`config.mk`:
```
export PLATFORM = asap7
export DESIGN_NAME = hazard_forward_unit
export DESIGN_NICKNAME = d
export VERILOG_FILES = /design/src/rtl/hazard_forward_unit.sv
export SDC_FILE = /design/constraint.sdc
export NUM_CORES = 1
export LEC_CHECK = 0
export ABC_AREA = 1
export BUFFER_PORTS_ARGS = -buffer_cell BUFx2_ASAP7_75t_R
export CAP_MARGIN = 20
export CORE_ASPECT_RATIO = 0.7
export CORE_MARGIN = 1
export CORE_UTILIZATION = 45
export CORNER = TC
export CTS_CLUSTER_DIAMETER = 5
export CTS_CLUSTER_SIZE = 25
export DETAILED_ROUTE_END_ITERATION = 8
export PLACE_DENSITY = 0.66
export SYNTH_ARGS = -nofsm -noshare
export SYNTH_HDL_FRONTEND = slang
export SYNTH_SLANG_ARGS = --single-unit
```
`constraint.sdc`:
```
# times in ps, capacitances in fF
create_clock -name clk -period 570 [get_ports clk]
set_input_delay 57 -clock clk [delete_from_list [all_inputs] [get_ports clk]]
set_output_delay 57 -clock clk [all_outputs]
set_load 2 [all_outputs]
```
`src/rtl/hazard_forward_unit.sv`:
```
// Shadow-pipeline hazard unit for a 5-stage core: tracks EX/MEM/WB destination
// info to drive operand-forward selects and a one-cycle load-use stall.
module hazard_forward_unit (
  input  logic        clk,
  input  logic        rst_n,
  input  logic        id_valid,
  input  logic [4:0]  id_rs1,
  input  logic [4:0]  id_rs2,
  input  logic        id_use_rs1,
  input  logic        id_use_rs2,
  input  logic [4:0]  id_rd,
  input  logic        id_RegWrite,
  input  logic        id_MemRead,
  input  logic        flush,
  output logic [1:0]  ForwardA,
  output logic [1:0]  ForwardB,
  output logic        Stall,
  output logic [15:0] stall_count
);

  localparam int unsigned REG_W = 5;
  localparam int unsigned SEL_W = 2;
  localparam int unsigned CNT_W = 16;

  localparam logic [SEL_W-1:0] SEL_RF  = 2'b00;
  localparam logic [SEL_W-1:0] SEL_WB  = 2'b01;
  localparam logic [SEL_W-1:0] SEL_MEM = 2'b10;
  localparam logic [CNT_W-1:0] CNT_MAX = '1;

  typedef struct packed {
    logic             valid;
    logic [REG_W-1:0] rs1;
    logic [REG_W-1:0] rs2;
    logic             use_rs1;
    logic             use_rs2;
    logic [REG_W-1:0] rd;
    logic             reg_write;
    logic             mem_read;
  } ex_entry_t;

  typedef struct packed {
    logic             valid;
    logic [REG_W-1:0] rd;
    logic             reg_write;
    logic             mem_read;
  } mem_entry_t;

  typedef struct packed {
    logic             valid;
    logic [REG_W-1:0] rd;
    logic             reg_write;
  } wb_entry_t;

  ex_entry_t  ex_q;
  mem_entry_t mem_q;
  wb_entry_t  wb_q;

  logic mem_prod;
  logic wb_prod;

  // Shadow pipeline; a stall or flush injects an all-zero bubble into EX
  always_ff @(posedge clk or negedge rst_n) begin
    if (!rst_n) begin
      ex_q        <= '0;
      mem_q       <= '0;
      wb_q        <= '0;
      stall_count <= '0;
    end else begin
      wb_q.valid      <= mem_q.valid;
      wb_q.rd         <= mem_q.rd;
      wb_q.reg_write  <= mem_q.reg_write;
      mem_q.valid     <= ex_q.valid;
      mem_q.rd        <= ex_q.rd;
      mem_q.reg_write <= ex_q.reg_write;
      mem_q.mem_read  <= ex_q.mem_read;
      if (Stall || flush) begin
        ex_q <= '0;
      end else begin
        ex_q.valid     <= id_valid;
        ex_q.rs1       <= id_rs1;
        ex_q.rs2       <= id_rs2;
        ex_q.use_rs1   <= id_use_rs1;
        ex_q.use_rs2   <= id_use_rs2;
        ex_q.rd        <= id_rd;
        ex_q.reg_write <= id_RegWrite;
        ex_q.mem_read  <= id_MemRead;
      end
      if (Stall && (stall_count != CNT_MAX)) begin
        stall_count <= stall_count + CNT_W'(1);
      end
    end
  end

  // Only real writers of a non-zero register can source a forward
  always_comb begin
    mem_prod = mem_q.valid && mem_q.reg_write && (mem_q.rd != '0);
    wb_prod  = wb_q.valid && wb_q.reg_write && (wb_q.rd != '0);
  end

  // MEM beats WB since it carries the newer value; loads in MEM never forward
  always_comb begin
    ForwardA = SEL_RF;
    ForwardB = SEL_RF;
    if (ex_q.use_rs1 && mem_prod && !mem_q.mem_read && (mem_q.rd == ex_q.rs1)) begin
      ForwardA = SEL_MEM;
    end else if (ex_q.use_rs1 && wb_prod && (wb_q.rd == ex_q.rs1)) begin
      ForwardA = SEL_WB;
    end
    if (ex_q.use_rs2 && mem_prod && !mem_q.mem_read && (mem_q.rd == ex_q.rs2)) begin
      ForwardB = SEL_MEM;
    end else if (ex_q.use_rs2 && wb_prod && (wb_q.rd == ex_q.rs2)) begin
      ForwardB = SEL_WB;
    end
  end

  // Load in EX feeding the instruction in ID; flush suppresses the stall
  always_comb begin
    Stall = 1'b0;
    if (id_valid && !flush && ex_q.valid && ex_q.mem_read && (ex_q.rd != '0)) begin
      Stall = (id_use_rs1 && (id_rs1 == ex_q.rd)) ||
              (id_use_rs2 && (id_rs2 == ex_q.rd));
    end
  end

endmodule

```
=== Word-level counts from Yosys, hierarchy flattened ===
Index checks and enable logic that the tools add are counted.

* $add $sub $neg: 1
* Eq/ne operators: 7
* Multiplexer cells: 6
* Reduce and logical (&&, ||, !) cells: 28

{| class="wikitable"
|+ Operators with widths
! operator !! count
|-
| == test 5 bit || 6
|-
| logical AND 1 bit || 21
|-
| 2-to-1 mux 20 bit || 1
|-
| adder 16 x 1 -> 16 bit (second input constant) || 1
|-
| inequality test 16 bit (second input constant) || 1
|-
| nonzero test 5 bit || 3
|-
| 2-to-1 mux 2 bit || 2
|-
| 2-to-1 mux 1 bit || 3
|-
| logical NOT 1 bit || 2
|-
| logical OR 1 bit || 2
|}

* Register bits after elaboration: 51
* Logic and storage cells: 58

=== Logic depth before layout (Yosys ltp) ===
Gate-level depths: netlist of run 1.

* Depth after elaboration: 8
* Gate-level depth with buffers: 10
* Mapped depth without buffers: 9

=== Least setup slack after synthesis of run 1 ===
No wires, ideal clock.

* Path kind: flip-flop to flip-flop
* Start: register stall_count[0]
* End: register stall_count[13]
* Setup time: 23.8 ps
* Data arrival time: 263.0 ps
* Setup slack: 283.2 ps
* Stages on the path, launching flop included: 9
* Buffers on the path: 1
* Period minus slack after synthesis: 286.8 ps
* Cell sequence: DFFASRHQNx1 > NOR2x2 > NAND3x2 > NOR3x1 > NAND3x1 > OAI21x1 > BUFx12f > INVx2 > AOI21x1

* Longest elaborated chain between the ends: 2
* Elaborated cells between the ends (all ways): 3

{| class="wikitable"
|+ RTL lines
! item !! RTL line !! source
|-
| start, declared || 18 || <nowiki>output logic [15:0] stall_count</nowiki>
|-
| start signal, assigned || 89 || <nowiki>stall_count <= stall_count + CNT_W'(1);</nowiki>
|-
| branches (longest 2 deep; another with adder 16 x 1 -> 16 bit) || n/a ||
|}

Several ways; the timed one is not identified.
A chain may end at the register's enable or synchronous reset.

=== Worst setup path after layout of run 1 ===
* Start: register ex_q[2] (netlist name)
* End: register stall_count[0]

* Longest elaborated chain between the ends: 5
* Elaborated cells between the ends (all ways): 9

{| class="wikitable"
|+ RTL lines
! item !! RTL line !! source
|-
| start, declared || 54 || <nowiki>ex_entry_t ex_q;</nowiki>
|-
| == test 5 bit, on equally long branches || 120, 121 ||
|-
| logical AND 1 bit, on equally long branches || 120, 121 ||
|-
| logical OR 1 bit || 120 || <nowiki>Stall = (id_use_rs1 && (id_rs1 == ex_q.rd)) ||</nowiki>
|-
| 2-to-1 mux 1 bit * || 119 || <nowiki>if (id_valid && !flush && ex_q.valid && ex_q.mem_read && (ex_q.rd != '0)) begin</nowiki>
|-
| logical AND 1 bit * || 88 || <nowiki>if (Stall && (stall_count != CNT_MAX)) begin</nowiki>
|}

Every way passes the cells marked *; elsewhere a longest branch is shown, timed or not.

==> flow_metrics.tcl, run 1 <==
set metrics [dict create \
    root_buffer "BUFx4" \
    finalWirelength_um 657 \
    detailedPlace.worstSlack_ps 178.9 \
    ios 44 \
    placementRows 29 \
    syn-instance-count 275 \
    die_width_um 13.66 \
    timing.critical_path.max_delay_family "compound AO/OA/AOI/OAI gates" \
    timing.final.crit_period_ps 396.4 \
    drt_iter0_markers 35 \
    crit_path_start_kind "flip-flop" \
    worst_slew_pin_slew_ps 245.6 \
    global_route.usage.total 0.06371 \
    synthDominantCellAreaShare 0.4512 \
    timing.final.crit_share 0.6955 \
    post_route_cells_drive_above_1_share 0.3962 \
    regToRegSetupSlack_ps 174 \
    relSlewSlack 0.2324 \
    cts_buffer_depth 2 \
    design.final.nets 393 \
    regToRegStartpoint "ex_q[2]" \
    post-route-drc-count 0 \
    r2r_cells 8 \
    postRouteAntennaNets 0 \
    critical_path.cell_chain "NAND2x1 > OAI21x1 > NOR2x1 > NAND3x1 > AOI21x1 > BUFx3 > OAI21x1 > XOR2x2" \
    worst_ep_arrival_time_ps 438 \
    powerDensity_nw_per_um2 3412 \
    worst_path_max_delay_cell "OAI21x1" \
    area_enclosed_by_the_die_boundary_um2 138.9 \
    max-cap-violations 0 \
    worst_setup_hold_path_clk_slew_ps 29 \
    setup_repair_after_global_routing_missed_its_margin "no" \
    p_leak_nw 35.07 \
    quantity_of_hold_fixing_buffers_added_after_cts 0 \
    ys_ff_latch 51 \
    final.setup.tns_ps 0 \
    ir_drop_uv 1426 \
    antenna_cell_count 0 \
    cts_max_level 2 \
    worstSetupPathType "flip-flop to flip-flop" \
    hold_path_startpoint "id_rd[4]" \
    crit_path_max_incr_delay_ps 100 \
    worst-endpoint-required_ps 612 \
    grt_pass1_vias 2380 \
    path_buf_inv 1 \
    numCtsBuffers 5 \
    drtPass1Iterations 3 \
    synth_sequential_area_ratio 0.4512 \
    worstSetupEndpointType "flip-flop" \
    run_status "finished clean" \
    library_cell_with_the_largest_summed_area_after_synthesis "DFFASRHQNx1" \
    dp.final_hpwl_um 536.9 \
    layout.area.seq_um2 19.33 \
    synth_top_cells_by_area "DFFASRHQNx1, AND2x2, NOR2x2, NOR2x1, XOR2x2" \
    final_cell_mix "DFFASRHQNx1, TIEHIx1, BUFx2" \
    syn-mean-instance-area_um2 0.1558 \
    tritoncts "built" \
    io_buffers 43 \
    global_route.overflow_total 0 \
    drv_slew 0 \
    area_of_the_multi_input_gates_um2 20.70 \
    area_growth_pct 16.77 \
    final.setup.worst_slack_ps 173.6 \
    die_h_um 10.16 \
    core-area_um2 90.91 \
    first_pass_grt_wire_length_um 1109 \
    synthesized_area_um2 42.85 \
    worst_skew_pair.late_latency_ps 59 \
    ys_warn_count 1 \
    finClkSkew_ps 4.033 \
    cp_max_fo 18 \
    timing.final.hold_violations 0 \
    numClockSinks 51 \
    fillerInstances 499 \
    grt_max_degree 52 \
    initial_utilization 0.4714 \
    vias 2402 \
    critPathMostFrequentCell "OAI21x1" \
    fmaxAchievable_ghz 2.523 \
    vias_per_cell 5.599 \
    place.gp.congestion 0.5422 \
    route.detailed.wl_per_inst_um 1.531 \
    hold_end "ex_q[6]" \
    cts-resized-gates 0 \
    regToRegEndpoint "stall_count[0]" \
    cts_setup_buffers 0 \
    finalSetupViolations 0 \
    synth.lib_cells_used.distinct 32 \
    worstHoldPathCells 2 \
    timing.hold.worst.class "primary input to flip-flop" \
]
through the flow:
step / instances / power, mW / cell area (um2) / hold WS, ps / utilization
final: 429 / 0.1707 / 50.04 / 12.60 / 0.5504
after global routing: 429 / 0.1771 / 50.04 / 9.333 / 0.5504
after CTS: 429 / 0.1727 / 50.04 / 11.23 / 0.5504
after detailed placement: 421 / 0.1147 / 49.16 / 47.09 / 0.5408
after global placement: 421 / 0.1145 / 49.16 / 47.09 / 0.5408
after floorplan: 325 / 0.1059 / 45.04 / 35.84 / -
power by group:
| part | leakage (nW) | switching [mW] | internal [mW] |
|---|---|---|---|
| Clock | 1.07 | 0.0346 | 0.0238 |
| Sequential | 7.99 | 0.00547 | 0.0748 |
| Combinational | 26.0 | 0.0162 | 0.0158 |
| Total | 35.1 | 0.0563 | 0.114 |
metal layers:
metal,vias to the layer above,global-route usage,wire length [um]
M7,-,0,0
M5,0,0.02434,27
M2,1310,0.1594,299
M3,94,0.1122,285
M6,0,0,0
M4,28,0.01875,44
M1,970,-,-
synth_stat cells (all sizes together):
cell       count
XNOR2          7
NAND2         17
XOR2          20
OR3            3
INV           42
DFFASRHQN     51
NOR2          47
AOI21         14
AOI211         1
AND5           1
BUF            6
OA211          5
NOR3           2
AND3           3
TIEHI          1
NAND3          6
AND2          30
AO21           3
AND4           2
OA21           4
AOI22          3
OAI21          5
OAI22          1
OR4            1
cells by family after synthesis:
group / share of synthesized area
buffers and inverters: 0.06465
xor gates and xnor gates: 0.1028
AOI/OAI and AO/OA: 0.09867
other: 0.001021
DFF: 0.4512
and+or+nand+nor: 0.2817
worst max path at each step:
stage | from | endpoint | slack, ps | cells after the start
after floorplan | stall_count[0] | stall_count[13] | 283 | 8
after CTS | ex_q[2] | stall_count[0] | 177 | 8
after global routing | ex_q[2] | stall_count[0] | 160 | 8
after global placement | ex_q[6] | stall_count[0] | 182 | 8
after detailed placement | ex_q[2] | stall_count[0] | 179 | 8
final | ex_q[2] | stall_count[0] | 174 | 8
worst reg2reg max path, stage by stage (launching register included):
cell and delay (ps):
DFFASRHQNx1 85, NAND2x1 26, OAI21x1 15, NOR2x1 16, NAND3x1 12, AOI21x1 13
BUFx3 44, OAI21x1 102, XOR2x2 67
cell type report:
| cell class | count | share of cell area |
|---|---|---|
| multi-input cells | 175 | 0.4138 |
| repair buffers | 44 | 0.06439 |
| clock inverters | 2 | 0.003788 |
| inverters | 42 | 0.03963 |
| tie cells | 51 | 0.04458 |
| well taps | 58 | 0.03380 |
| clock buffers | 6 | 0.01369 |
| flip-flops and latches | 51 | 0.3864 |
registers in the layout, indices dropped and copies added, names as in the netlist:
register / cells
ex_q: 20
stall_count: 16
mem_q: 8
wb_q: 7
No activity file was read; power rests on OpenSTA's default activity.
==> run 2: changes to the inputs <==
PLACE_DENSITY = 0.69   (was 0.66)
clock period = 340 ps   (was 570 ps; I/O delays follow)
==> run 2 against run 1 <==
Clock power grew 46%. Worst setup slack lost 150 ps. Critical path depth shrank 2. Flip-flop and latch count is the same. Clock-buffer cell count shrank 1. Via count grew 9.0%. Routed wire length grew 7.5%. Power grew 63%. Critical endpoint is now Stall. Largest cell class unchanged. Highest routed layer unchanged.
==> flow_metrics.tcl, run 2 (synthesis results as in run 1) <==
set metrics [dict create \
    hold_end "ex_q[2]" \
    numCtsBuffers 5 \
    cts_max_level 2 \
    cts_buffer_depth 2 \
    hold_path_startpoint "id_rd[0]" \
    global_route.overflow_total 0 \
    fmaxAchievable_ghz 3.141 \
    layout_commonest_cell "BUFx2" \
    design.final.nets 418 \
    die_width_um 13.66 \
    place.gp.congestion 0.5380 \
    post-route-drc-count 0 \
    grt_pass1_vias 2514 \
    drt_iter0_markers 51 \
    numClockSinks 51 \
    worstSetupEndpointType "output port" \
    finalSetupViolations 0 \
    die_h_um 10.16 \
    postRouteAntennaNets 0 \
    max-cap-violations 0 \
    cp_max_fo 4 \
    initial_utilization 0.4714 \
    r2r_cells 9 \
    place_area_um2 49.48 \
    layout_top_registers "ex_q x20, stall_count x16, mem_q x8" \
    p_leak_nw 37.50 \
    layout.area.seq_um2 19.33 \
    final_cell_count_no_fill 453 \
    area_of_the_multi_input_gates_um2 20.70 \
    largest_register_ffs 20 \
    first_pass_grt_wire_length_um 1169 \
    timing.final.hold_violations 0 \
    worst_setup_hold_path_clk_slew_ps 26 \
    placementRows 29 \
    worst_skew_pair.late_latency_ps 58 \
    numPlacedInstances 424 \
    final_util 0.5703 \
    worst_ep_arrival_time_ps 284 \
    root_buffer "BUFx4" \
    ios 44 \
    vias_per_cell 5.781 \
    fillerInstances 454 \
    io_buffers 43 \
    drtPass1Iterations 3 \
    core-area_um2 90.91 \
    finClkSkew_ps 3.807 \
    final_cell_mix "BUFx2, DFFASRHQNx1, TIEHIx1" \
    detailedPlace.worstSlack_ps 33.42 \
    power.total_mw 0.2782 \
    route.detailed.wl_per_inst_um 1.558 \
    timing.final.crit_period_ps 318.3 \
    powerDensity_nw_per_um2 5365 \
    finalWirelength_um 706 \
    final.setup.worst_slack_ps 21.65 \
    regToRegEndpoint "stall_count[14]" \
    timing.hold.worst.class "primary input to flip-flop" \
    worstSetupPathType "flip-flop to output port" \
    regToRegStartpoint "ex_q[6]" \
    timing.critical_path.max_delay_family "flip-flops" \
    grt_max_degree 52 \
    ir_drop_uv 1816 \
    drv_slew 0 \
    antenna_cell_count 0 \
    tritoncts "built" \
    dp.final_hpwl_um 560.6 \
    relSlewSlack 0.2751 \
    worstHoldPathCells 3 \
    timing.hold.ws_ps 8.802 \
    registers.top_by_ff_count "ex_q" \
    crit_path_start_kind "flip-flop" \
    vias 2619 \
    timing.final.crit_share 0.9363 \
    worst_path_max_delay_cell "DFFASRHQNx1" \
    area_growth_pct 20.99 \
    path_buf_inv 2 \
    setup_repair_after_global_routing_missed_its_margin "no" \
    global_route.usage.total 0.06707 \
    final.setup.tns_ps 0 \
    crit_path_max_incr_delay_ps 85 \
    post_route_standard_cell_area_excluding_fillers_um2 51.85 \
    worst_slew_pin_slew_ps 232.0 \
    worst-endpoint-required_ps 306 \
    post_route_cells_drive_above_1_share 0.4329 \
    area_enclosed_by_the_die_boundary_um2 138.9 \
    critPathLaunch "ex_q[2]" \
    critical_path.cell_chain "XOR2x1 > AND3x1 > NAND2x1 > AOI21x1 > BUFx6f > BUFx2" \
    regToRegSetupSlack_ps 24 \
    run_status "finished clean" \
]
## run 2: changes by cell type in the layout (fill, tap and decap cells not counted)
cell / before / now
BUFx2: 43 / 63
BUFx3: 1 / 4
BUFx6f: 0 / 2
BUFx8: 1 / 0
INVx3: 0 / 1
INVx5: 1 / 0
## run 2: worst max-delay path by stage
stage	to	cells after the start
after floorplan	stall_count[13]	8
after global placement	stall_count[5]	8
after detailed placement	stall_count[5]	8
after CTS	Stall	6
after global routing	Stall	6
final	Stall	6
## run 2: final cells by class
cell class	instances	share of cell area
clock buffer	5	0.009843
clock inverter	2	0.003093
inverter	42	0.03825
multi-input combinational	175	0.3993
sequential	51	0.3729
tap	58	0.03262
tie	51	0.04303
timing repair buffer	69	0.1010
## run 2: worst reg2reg max path: cells and delay by family, from the launching register on
family | cells | stage delay, ps
DFF | 1 | 84
buffers and inverters | 2 | 63
xor gates and xnor gates | 1 | 31
AOI/OAI and AO/OA | 1 | 26
and+or+nand+nor | 5 | 97
## run 2: power breakdown
group / leakage (nW) / internal [mW] / switching (mW)
clock network: 0.776 / 0.0296 / 0.0560
registers: 7.99 / 0.125 / 0.00908
logic: 28.7 / 0.0295 / 0.0285
total: 37.5 / 0.185 / 0.0936
## run 2: timing repair
item	4_1_cts	5_1_grt
gates resized for setup	3	0
hold buffers	20	0
setup buffers	2	0
endpoints found under the hold margin	20	0
setup endpoints to repair	1	0
## run 2: metal layers
| metal | up-vias | routed length, um | track usage |
|---|---|---|---|
| M1 | 1021 | - | - |
| M2 | 1458 | 296 | 0.1621 |
| M3 | 109 | 329 | 0.1238 |
| M4 | 31 | 47 | 0.01963 |
| M5 | 0 | 33 | 0.02466 |
| M6 | 0 | 0 | 0 |
| M7 | - | 0 | 0 |
==> run 3: changes to the inputs <==
CORE_UTILIZATION = 53   (was 45)
PLACE_DENSITY = 0.79   (was 0.69)
==> run 3 against run 2 <==
Global-route usage is 0.87 points higher. Routed wire length is 1.1% higher. Clock power is 1% lower. Worst hold slack worse by 1.5 ps. Die area is 13% lower. Final cell count is 0.22% higher. Critical path type unchanged. Critical endpoint unchanged. Largest power group unchanged. Highest routed layer unchanged.
==> flow_metrics.tcl, run 3 (synthesis results as in run 1) <==
set metrics [dict create \
    layout_commonest_cell "BUFx2" \
    powerDensity_nw_per_um2 5328 \
    worst-endpoint-required_ps 306 \
    grt_use_m2 0.1745 \
    layout_top_registers "ex_q x20, stall_count x16, mem_q x8" \
    place_area_um2 49.37 \
    timing.hold.worst.class "primary input to flip-flop" \
    fmaxAchievable_ghz 3.059 \
    power.total_mw 0.2779 \
    timing.hold.ws_ps 7.349 \
    root_buffer "BUFx4" \
    grt_max_degree 52 \
    timing.final.crit_period_ps 326.9 \
    finClkSkew_ps 4.471 \
    max-cap-violations 0 \
    io_buffers 43 \
    vias 2693 \
    regToRegEndpoint "stall_count[12]" \
    first_pass_grt_wire_length_um 1168 \
    route.detailed.wl_per_inst_um 1.573 \
    ios 44 \
    p_leak_nw 38.40 \
    largest_register_ffs 20 \
    drt_iter0_markers 64 \
    global_route.usage.total 0.07574 \
    setup_repair_after_global_routing_missed_its_margin "no" \
    r2r_cells 8 \
    worstSetupPathType "flip-flop to output port" \
    grt_pass1_vias 2527 \
    area_enclosed_by_the_die_boundary_um2 121.4 \
    numPlacedInstances 420 \
    worstSetupEndpointType "output port" \
    p_sw_mw 0.09158 \
    drv_slew 0 \
    design.final.nets 423 \
    internal_power_mw 0.1862 \
    detailedPlace.worstSlack_ps 30.92 \
    timing.final.hold_violations 0 \
    placementRows 27 \
    regToRegStartpoint "stall_count[0]" \
    finalSetupViolations 0 \
    final_cell_mix "BUFx2, DFFASRHQNx1, TIEHIx1" \
    final_cell_count_no_fill 454 \
    p_clk_frac 0.304 \
    power_frac_seq 0.485 \
    dp.final_hpwl_um 548.8 \
    regToRegSetupSlack_ps 29 \
    worst_setup_hold_path_clk_slew_ps 28 \
    gr-max-usage-layer "M2" \
    ir_drop_uv 2203 \
    initial_utilization 0.5498 \
    final.setup.tns_ps 0 \
    worst_slew_pin_slew_ps 228.1 \
    worst_skew_pair.late_latency_ps 58 \
    finalWirelength_um 714 \
    die_h_um 9.523 \
    postRouteAntennaNets 0 \
    run_status "finished clean" \
    worstHoldPathCells 3 \
    timing.final.crit_share 0.9615 \
    antenna_cell_count 0 \
    p_sw_frac 0.3296 \
    drtPass1Iterations 3 \
    registers.top_by_ff_count "ex_q" \
    core-area_um2 77.94 \
    post-route-drc-count 0 \
    cp_max_fo 8 \
    final.setup.worst_slack_ps 13.08 \
    vias_per_cell 5.932 \
    power_frac_comb 0.211 \
    numCtsBuffers 5 \
    area_growth_pct 21.71 \
    grt_m4_usage 0.02121 \
    numClockSinks 51 \
    grt_util_m3 0.1506 \
    final_util 0.6691 \
    global_route.overflow_total 0 \
    relSlewSlack 0.2872 \
    die_width_um 12.75 \
    post_route_cells_drive_above_1_share 0.4400 \
    cts_max_level 2 \
    tritoncts "built" \
    place.gp.congestion 0.5218 \
    post_route_standard_cell_area_excluding_fillers_um2 52.15 \
    worst_ep_arrival_time_ps 293 \
    hold_path_startpoint "id_MemRead" \
    cts_buffer_depth 2 \
    hold_end "ex_q[0]" \
    crit_path_start_kind "flip-flop" \
]
[run 3: cell types whose count changed in the layout (fill, tap and decap cells not counted), sizes merged]
cell  before  now
INV       44   43
BUF       74   80
[run 3: what timing repair did]
item | CTS | global route
gates resized for setup | 3 | 0
setup endpoints to repair | 1 | 1
setup buffers | 2 | 5
hold buffers | 20 | 0
hold endpoints to repair | 20 | 0
cloned | 0 | 0
[run 3: per-layer routing]
metal	vias to the layer above	wire length, um
M1	1031	-
M2	1480	279
M3	151	345
M4	31	60
M5	0	28
M6	0	0
M7	-	0
[run 3: worst max path at each step]
stage,end,depth (start not counted),start
floorplan,stall_count[13],8,stall_count[0]
global placement,stall_count[5],8,stall_count[0]
detailed placement,stall_count[5],8,stall_count[0]
CTS,Stall,7,ex_q[6]
global route,Stall,7,ex_q[6]
finish,Stall,6,ex_q[2]
[run 3: layout make-up]
class / instances / area (um2)
clock buffer: 6 / 0.5832
fill: 376 / 25.79
inverter: 42 / 1.983
clock inverter: 1 / 0.07290
sequential: 51 / 19.33
multi-input combinational: 175 / 20.70
timing repair buffer: 74 / 5.672
tie: 51 / 2.231
tap: 54 / 1.575
[run 3: power by group through the flow]
stage | combinational [mW] | sequential (mW) | clock [mW]
floorplan | 0.0404 | 0.137 | 0
global placement | 0.0530 | 0.138 | 0
detailed placement | 0.0536 | 0.139 | 0
CTS | 0.0582 | 0.135 | 0.0859
global route | 0.0615 | 0.135 | 0.0898
finish | 0.0585 | 0.135 | 0.0846
[run 3: critical path: stages (launching register included)]
cell and delay [ps]:
DFFASRHQNx1 84, XOR2x1 31, AND3x1 31, NAND2x1 12, AOI21x1 25, BUFx6f 28
BUFx2 22
